## config.mk

```make
export PLATFORM = ihp-sg13g2
export DESIGN_NAME = cim_array_seq_flat
export DESIGN_NICKNAME = d
export VERILOG_FILES = /design/src/rtl/cim_array_seq_if.sv /design/src/rtl/cim_array_seq.sv /design/src/flat_wrapper.sv
export SDC_FILE = /design/constraint.sdc
export NUM_CORES = 1
export LEC_CHECK = 0
export BUFFER_PORTS_ARGS = -buffer_cell sg13g2_buf_1
export CAP_MARGIN = 20
export CORE_ASPECT_RATIO = 0.75
export CORE_MARGIN = 30
export CORE_UTILIZATION = 35
export CTS_BUF_LIST = sg13g2_buf_8
export CTS_CLUSTER_DIAMETER = 60
export DETAILED_ROUTE_END_ITERATION = 12
export PLACE_DENSITY_LB_ADDON = 0.08
export SYNTH_ARGS = -nofsm -noshare
export SYNTH_HDL_FRONTEND = slang
export SYNTH_SLANG_ARGS = --single-unit
export TNS_END_PERCENT = 10
```

## constraint.sdc

```tcl
create_clock -name clk -period 3.8 [get_ports clk]
set_input_delay 0.19 -clock clk [delete_from_list [all_inputs] [get_ports clk]]
set_output_delay 0.19 -clock clk [all_outputs]
set_load 0.01 [all_outputs]
```

## src/rtl/cim_array_seq_if.sv

```systemverilog
// Command handshake and array-control bundle for the sequenced CIM bank/column controller.
interface cim_array_seq_if #(
   parameter int BANKS  = 16,
   parameter int COLS   = 8,
   parameter int DATA_W = 16
);
   localparam int BA_W = $clog2(BANKS);
   localparam int CA_W = $clog2(COLS);

   logic              cmd_valid;
   logic              cmd_ready;
   logic [1:0]        cmd_op;
   logic [BA_W-1:0]   cmd_bank;
   logic [CA_W-1:0]   cmd_col;
   logic [DATA_W-1:0] cmd_data_bank;
   logic [DATA_W-1:0] cmd_data_in;

   logic              preb_en;
   logic              mac_en;
   logic              w_en;
   logic [BANKS-1:0]  bank_mux;
   logic [DATA_W-1:0] data_op;
   logic [COLS-1:0]   col_mux;
   logic [DATA_W-1:0] data_and;
   logic              done;
   logic              err;

   modport master (
      output cmd_valid, cmd_op, cmd_bank, cmd_col, cmd_data_bank, cmd_data_in,
      input  cmd_ready, preb_en, mac_en, w_en, bank_mux, data_op,
             col_mux, data_and, done, err
   );

   modport slave (
      input  cmd_valid, cmd_op, cmd_bank, cmd_col, cmd_data_bank, cmd_data_in,
      output cmd_ready, preb_en, mac_en, w_en, bank_mux, data_op,
             col_mux, data_and, done, err
   );
endinterface

```

## src/rtl/cim_array_seq.sv

```systemverilog
// Sequenced CIM array controller: latches one command, runs PRE -> EXEC -> DRAIN,
// driving bank-side controls and, one cycle later, the adder-tree-side controls.
module cim_array_seq #(
   parameter int BANKS  = 16,
   parameter int COLS   = 8,
   parameter int DATA_W = 16,
   parameter int WR_W   = 8,
   parameter int RD_W   = 4
) (
   input logic            clk,
   input logic            rst,
   cim_array_seq_if.slave bus
);
   localparam int BA_W = $clog2(BANKS);
   localparam int CA_W = $clog2(COLS);

   typedef enum logic [1:0] {IDLE, PRE, EXEC, DRAIN} state_t;
   typedef enum logic [1:0] {OP_MAC = 2'b00, OP_WRITE = 2'b01, OP_READ = 2'b10, OP_NOP = 2'b11} op_t;

   state_t            state, state_nx;
   op_t               op_q;
   logic [BA_W-1:0]   bank_q;
   logic [CA_W-1:0]   col_q;
   logic [CA_W-1:0]   k_q;
   logic [DATA_W-1:0] data_bank_q;
   logic [DATA_W-1:0] data_in_q;
   logic              err_q;
   logic [COLS-1:0]   col_mux_q, col_mux_nx;
   logic [DATA_W-1:0] data_and_q, data_and_nx;
   logic              accept;
   logic              out_of_range;
   logic              skip_exec;

   assign accept = bus.cmd_valid && (state == IDLE);

   always_comb begin
      out_of_range = (op_t'(bus.cmd_op) == OP_WRITE && int'(bus.cmd_bank) >= BANKS) ||
                     (op_t'(bus.cmd_op) == OP_READ  && int'(bus.cmd_col)  >= COLS);
      skip_exec    = out_of_range || (op_t'(bus.cmd_op) == OP_NOP);
   end

   // NOTE: state is updated with non-blocking assignments so every register
   // samples pre-edge values, independent of statement order.
   always_ff @(posedge clk or posedge rst) begin
      if (rst) begin
         state       <= IDLE;
         op_q        <= OP_NOP;
         bank_q      <= '0;
         col_q       <= '0;
         k_q         <= '0;
         data_bank_q <= '0;
         data_in_q   <= '0;
         err_q       <= 1'b0;
         col_mux_q   <= '0;
         data_and_q  <= '0;
      end else begin
         state      <= state_nx;
         col_mux_q  <= col_mux_nx;
         data_and_q <= data_and_nx;
         if (accept) begin
            op_q        <= op_t'(bus.cmd_op);
            bank_q      <= bus.cmd_bank;
            col_q       <= bus.cmd_col;
            data_bank_q <= bus.cmd_data_bank;
            data_in_q   <= bus.cmd_data_in;
            err_q       <= out_of_range;
            k_q         <= '0;
         end else if (state == EXEC && op_q == OP_MAC && k_q != CA_W'(COLS - 1)) begin
            k_q <= k_q + 1'b1;
         end
      end
   end

   // Adder-side controls are the registered copy of what EXEC computes.
   assign bus.col_mux  = col_mux_q;
   assign bus.data_and = data_and_q;

   // NOTE: every output of this block gets a default first, so no path leaves
   // a signal unassigned and no latch is inferred.
   always_comb begin
      state_nx      = state;
      bus.cmd_ready = 1'b0;
      bus.preb_en   = 1'b0;
      bus.mac_en    = 1'b1;
      bus.w_en      = 1'b0;
      bus.bank_mux  = '0;
      bus.data_op   = '0;
      bus.done      = 1'b0;
      bus.err       = 1'b0;
      col_mux_nx    = '0;
      data_and_nx   = '0;

      case (state)
         IDLE: begin
            bus.cmd_ready = 1'b1;
            if (accept) state_nx = skip_exec ? DRAIN : PRE;
         end
         PRE: begin
            bus.preb_en = 1'b1;
            state_nx    = EXEC;
         end
         EXEC: begin
            state_nx = DRAIN;
            case (op_q)
               OP_MAC: begin
                  bus.bank_mux = '1;
                  bus.data_op  = data_bank_q;
                  col_mux_nx   = COLS'(1) << k_q;
                  data_and_nx  = data_in_q;
                  if (k_q != CA_W'(COLS - 1)) state_nx = EXEC;
               end
               OP_WRITE: begin
                  bus.w_en     = 1'b1;
                  bus.bank_mux = BANKS'(1) << bank_q;
                  bus.data_op  = DATA_W'(data_bank_q[WR_W-1:0]);
               end
               OP_READ: begin
                  bus.mac_en   = 1'b0;
                  bus.bank_mux = '1;
                  bus.data_op  = DATA_W'(data_bank_q[RD_W-1:0]);
                  col_mux_nx   = COLS'(1) << col_q;
                  data_and_nx  = '1;
               end
               default: ;
            endcase
         end
         DRAIN: begin
            bus.done = 1'b1;
            bus.err  = err_q;
            state_nx = IDLE;
         end
         default: state_nx = IDLE;
      endcase
   end
endmodule

```

## src/flat_wrapper.sv

```systemverilog
// flat-port wrapper written by rule: the top's interface ports become plain ports
module cim_array_seq_flat 
#(
   parameter int BANKS  = 16,
   parameter int COLS   = 8,
   parameter int DATA_W = 16,
   parameter int WR_W   = 8,
   parameter int RD_W   = 4
)
  (clk, rst, bus_cmd_valid, bus_cmd_op, bus_cmd_bank, bus_cmd_col, bus_cmd_data_bank, bus_cmd_data_in, bus_cmd_ready, bus_preb_en, bus_mac_en, bus_w_en, bus_bank_mux, bus_data_op, bus_col_mux, bus_data_and, bus_done, bus_err);
  cim_array_seq_if #(.BANKS(BANKS), .COLS(COLS), .DATA_W(DATA_W)) bus_i ();
  input logic clk;
  input logic rst;
  input wire logic [$bits(bus_i.cmd_valid)-1:0] bus_cmd_valid;
  input wire logic [$bits(bus_i.cmd_op)-1:0] bus_cmd_op;
  input wire logic [$bits(bus_i.cmd_bank)-1:0] bus_cmd_bank;
  input wire logic [$bits(bus_i.cmd_col)-1:0] bus_cmd_col;
  input wire logic [$bits(bus_i.cmd_data_bank)-1:0] bus_cmd_data_bank;
  input wire logic [$bits(bus_i.cmd_data_in)-1:0] bus_cmd_data_in;
  output wire logic [$bits(bus_i.cmd_ready)-1:0] bus_cmd_ready;
  output wire logic [$bits(bus_i.preb_en)-1:0] bus_preb_en;
  output wire logic [$bits(bus_i.mac_en)-1:0] bus_mac_en;
  output wire logic [$bits(bus_i.w_en)-1:0] bus_w_en;
  output wire logic [$bits(bus_i.bank_mux)-1:0] bus_bank_mux;
  output wire logic [$bits(bus_i.data_op)-1:0] bus_data_op;
  output wire logic [$bits(bus_i.col_mux)-1:0] bus_col_mux;
  output wire logic [$bits(bus_i.data_and)-1:0] bus_data_and;
  output wire logic [$bits(bus_i.done)-1:0] bus_done;
  output wire logic [$bits(bus_i.err)-1:0] bus_err;
  assign bus_i.cmd_valid = bus_cmd_valid;
  assign bus_i.cmd_op = bus_cmd_op;
  assign bus_i.cmd_bank = bus_cmd_bank;
  assign bus_i.cmd_col = bus_cmd_col;
  assign bus_i.cmd_data_bank = bus_cmd_data_bank;
  assign bus_i.cmd_data_in = bus_cmd_data_in;
  assign bus_cmd_ready = bus_i.cmd_ready;
  assign bus_preb_en = bus_i.preb_en;
  assign bus_mac_en = bus_i.mac_en;
  assign bus_w_en = bus_i.w_en;
  assign bus_bank_mux = bus_i.bank_mux;
  assign bus_data_op = bus_i.data_op;
  assign bus_col_mux = bus_i.col_mux;
  assign bus_data_and = bus_i.data_and;
  assign bus_done = bus_i.done;
  assign bus_err = bus_i.err;
  cim_array_seq #(.BANKS(BANKS), .COLS(COLS), .DATA_W(DATA_W), .WR_W(WR_W), .RD_W(RD_W)) u_core (.clk(clk), .rst(rst), .bus(bus_i));
endmodule
```

; Yosys cells after proc, flatten, opt, wreduce, memory -nomap -nowiden
; Index checks and enable logic that the tools add are counted.
[word_totals]
out_inout_bits = 62
regBits = 70
elab_cells = 50
input_bits = 44
[op_classes]
shifts = 3
mux = 22
reduce_logical = 7
n_addsub = 1
n_eq_ne = 8
[op_table]
columns = op, count
row1 = 16-bit one-hot mux with 2 select lines, 2
row2 = 16-bit two-way mux, 3
row3 = 16-bit one-hot mux with 3 select lines, 1
row4 = 8-bit one-hot mux with 2 select lines, 1
row5 = 1-bit by 3-bit << shifter with 8-bit output (first input constant), 2
row6 = 1-bit by 4-bit << shifter with 16-bit output (first input constant), 1
row7 = 2-bit equality test (second input constant), 4
row8 = 1-bit two-way mux, 8
row9 = 8-bit two-way mux, 1
row10 = 2-bit one-hot mux with 4 select lines, 1
row11 = 2-bit two-way mux, 3
row12 = 3-bit two-way mux, 2
row13 = 2-bit by 1-bit equality test with 1-bit output (second input constant), 2
row14 = 2-bit logical NOT, 2
row15 = 3-bit by 1-bit adder with 3-bit output (second input constant), 1
row16 = 1-bit logical AND, 3
row17 = 3-bit inequality test (second input constant), 1
row18 = 2-bit by 1-bit inequality test with 1-bit output (second input constant), 1
row19 = 2-bit nonzero test, 1
row20 = 2-bit OR reduction, 1

; Longest topological paths before layout
[logic_depth]
depth_word = 5
ltp_mapped = 5
ltp_nobuf = 3

; Worst setup path before layout
; No wires, ideal clock.
[synth_path]
path_type = flip-flop to output port
startpoint = register u_core.state[1]
endpoint = output port bus_bank_mux[10]
stages_incl_launch_ff = 4
slack_ps = 2858
arrival_time_ps = 752
required_time_ps = 3610
n_path_buf = 0
path_cell_list = dfrbpq_1 > nand3b_1 > or4_1 > o21ai_1
[synth_between]
elab_chain_cells = 2
[synth_rtl]
columns = element, line_no
row1 = start: declaration, cim_array_seq.sv:20  ; state_t state, state_nx;
row2 = start signal: assignment, cim_array_seq.sv:57  ; state <= state_nx;
row3 = 2-bit equality test, cim_array_seq.sv:93  ; case (state)
row4 = 16-bit two-way mux, cim_array_seq.sv:93
row5 = end: declaration, flat_wrapper.sv:24  ; output wire logic [$bits(bus_i.bank_mux)-1:0] bus_bank_mux;
; No other way between the ends.

; Worst setup path after layout
[layout_path]
startpoint = register u_core.op_q[0]
endpoint = output port bus_bank_mux[3]
[layout_between]
elab_chain_cells = 4
word_cells_on_any_way = 6
cone_classes = 2 x eq/ne / 2 x mux / 2 x reduce/logical
[layout_rtl]
columns = element, line_no
row1 = start: declaration, cim_array_seq.sv:21  ; op_t op_q;
row2 = start signal: assignment, cim_array_seq.sv:61  ; op_q <= op_t'(bus.cmd_op);
row3 = 2-bit equality test or 2-bit logical NOT (tied branches), cim_array_seq.sv:104  ; case (op_q)
row4 = 2-bit OR reduction (no line), n/a
row5 = 16-bit one-hot mux with 2 select lines (*), cim_array_seq.sv:104
row6 = 16-bit two-way mux (*), cim_array_seq.sv:93
; Mark *: on every way between the ends. The rest lies on a longest branch, timed or not.

==> reports/metrics.cfg <==
[synth]
synth.most_common_cell = dfrbpq_1
syn_inst = 258
netlist_area_sq_um = 5630
yosysSeqAreaShare = 0.609
synth_cell_type_count = 27
synth_common_cells = 70 x dfrbpq_1, 45 x mux2_1, 22 x inv_1
synth-seq-cells = 70
yosys-top-cells-area = dfrbpq_1 61%, mux2_1 15%, a21oi_1 3.4%, and2_1 3.4%, o21ai_1 2.6%
synthesis.nets = 302
yosys_warnings = 1
synth_area_per_cell_sq_um = 21.8
synth_ff_type = dfrbpq_1
synth.largest_area_cell = dfrbpq_1
synth_top_area_share = 0.609

[pwr]
switchingPower_w = 0.000714
power_w = 0.00289
clockPowerShare = 0.185
peakVddDrop_v = 0.00630
pwr-share-comb = 0.266
power_frac_seq = 0.549
internal_power_w = 0.00218
switching_share = 0.247
power.leakage_nw = 577
power_density_nw_per_um2 = 428

[grt]
grt_max_degree = 17
track_usage = 0.0467
antenna_found_initial = 0
grt_pass1_vias = 2453
overflow = 0
grt_first_pass_wirelength_um = 17500

[status]
violations = fanout limit
outcome = finished with violations

[sta]
relSlewSlack = 0.899
rsz0062_at_grt = false
worst_pin_slew_ns = 0.253
fin_crit_ns = 1.59
fmax_ghz = 0.629
tns_ns = 0
finalClockSkew_ns = 0.00431
drv_fanout = 1
setup_violations = 0
post-route-period-util = 0.418
holdWs_ns = 0.156
hold_viol_final = 0
slew_viol_final = 0

[final_layout]
nets = 437
regArea_sq_um = 3430
instances_no_fill = 401
design_area_sq_um = 6760
nFillCells = 939
syn_to_final_growth_pct = 20.0
final_layout_size_suffix_gt1_frac = 0.0499
multiInputGateArea_sq_um = 1800
antenna-diode-count = 0

[cts]
clk_root_buffer_cell = buf_8
cts_resized = 0
hold_buffers = 0
worstSkewPairLatency_ns = 0.22
cts_buffers = 17
htree_levels = 4
clock_path_buffers = 2
tritoncts = built
cts_setup_buffers = 0
numClockSinks = 70
path_clk_slew_ns = 0.03

[drt]
drt-total-wl_um = 11900
metal4_length_um = 27
ant_nets = 0
route.detailed.drc = 0
detailedRoute.firstIterationViolations = 58
via_per_inst = 5.33
dr.pass1.iters = 4
routedWlPerCell_um = 29.6
wl_metal2_um = 5700
wl_metal3_um = 6130
vias = 2138

[critical_path]
crit_fanout = 8
path_cells = buf_1 -> nand3b_1 -> buf_1 -> buf_1 -> o21ai_1 -> buf_1
slowest_delay_ns = 0.26
worst_path_max_delay_cell = nand3b_1
critPathKind = register to primary output
required_ns = 3.61
end_kind = primary output
crit_top_cell = buf_1
worstSetupStartpointType = register
worstPathArrival_ns = 1.40

[hold_path]
min_path_type = input port to register

[floorplan]
rows = 28
dieArea_sq_um = 35100
coreArea_sq_um = 15400
ios = 106
dieWidth_um = 206
die_y_um = 170
nWellTaps = 0
start_util = 0.365

[place]
port_buffers = 104
dp_cells = 374
place_area_sq_um = 6300
gp_congestion = 0.549
hpwlAfterDp_um = 9720

[job]
max_cap_violations = 0

-- worst max-delay path: cells and delay by family, from the launching register on --
| family | cells | cell delay [ns] |
|---|---|---|
| AOI/OAI and AO/OA | 1 | 0.07 |
| buffers and inverters | 4 | 0.64 |
| DFF | 1 | 0.21 |
| and+or+nand+nor | 1 | 0.26 |
-- layer usage --
layer	global-route usage	share of wire
Metal5	0	0
Metal4	0	0.0023
Metal3	0.0877	0.52
Metal2	0.0998	0.48
-- cell families (layout without fill, tap and decap cells) --
group / after synthesis / count (layout) / synth area share
buffers and inverters: 36 / 179 / 0.0693
muxes: 45 / 45 / 0.145
other: 1 / 1 / 0.00129
AOI/OAI and AO/OA: 38 / 38 / 0.0622
DFF: 70 / 70 / 0.609
and+or+nand+nor: 68 / 68 / 0.113
-- placed cells by master, fill, tap and decap left out --
master	count
nor2b_2	1
or2_1	3
a221oi_1	1
nand3_1	3
nor3_1	2
and4_1	1
and2_1	21
inv_1	32
or4_1	4
nand3b_1	2
nand2_1	3
buf_8	17
and3_1	1
nand2_2	1
nor2_1	12
o21ai_1	16
a21oi_1	21
nand2b_1	8
dfrbpq_1	70
nor2_2	1
tielo	1
nand4_1	1
nor2b_1	4
mux2_1	45
buf_1	130
-- power groups by stage --
stage	sequential [W]	combinational (W)	clock, W
after floorplan	0.00159	0.000554	0
after global placement	0.00160	0.000792	0
after detailed placement	0.00160	0.000791	0
after CTS	0.00159	0.000796	0.000551
after global routing	0.00162	0.000871	0.000581
final	0.00159	0.000769	0.000535
-- state kept, by name (all words and copies together), names as in the netlist --
register / count
u_core.k_q: 3
u_core.data_bank_q: 16
u_core.col_q: 3
u_core.bus.data_and: 16
u_core.op_q: 2
u_core.bank_q: 4
u_core.bus.col_mux: 8
u_core.state: 2
u_core.data_in_q: 16
-- through the flow --
stage / utilization / worst slack, ns
final: 0.438 / 2.21
after global routing: 0.438 / 2.07
after CTS: 0.438 / 2.16
after detailed placement: 0.408 / 2.26
after global placement: 0.408 / 2.28
after floorplan: - / 2.18
-- worst paths after layout --
path                                      start                       to  slack (ns)  cells after the start
setup / recovery                 u_core.op_q[0]          bus_bank_mux[3]        2.21                      6
hold / removal               bus_cmd_data_in[2]      u_core.data_in_q[2]        0.16                      2
setup reg to reg                u_core.state[1]   u_core.data_bank_q[10]        2.29                      6
hold reg to reg            u_core.data_in_q[12]  u_core.bus.data_and[12]        0.29                      2
max in group asynchronous                   rst      u_core.data_in_q[8]        2.67                      6
min in group asynchronous                   rst      u_core.data_in_q[6]        0.29                      2
-- final cells by class --
type,count,area share
clock buffer,17,0.0593
clock inverter,10,0.00805
inverter,22,0.0177
multi-input combinational,151,0.267
sequential,70,0.507
tie,1,0.00107
timing repair buffer,130,0.140
No activity file was read; power rests on OpenSTA's default activity.
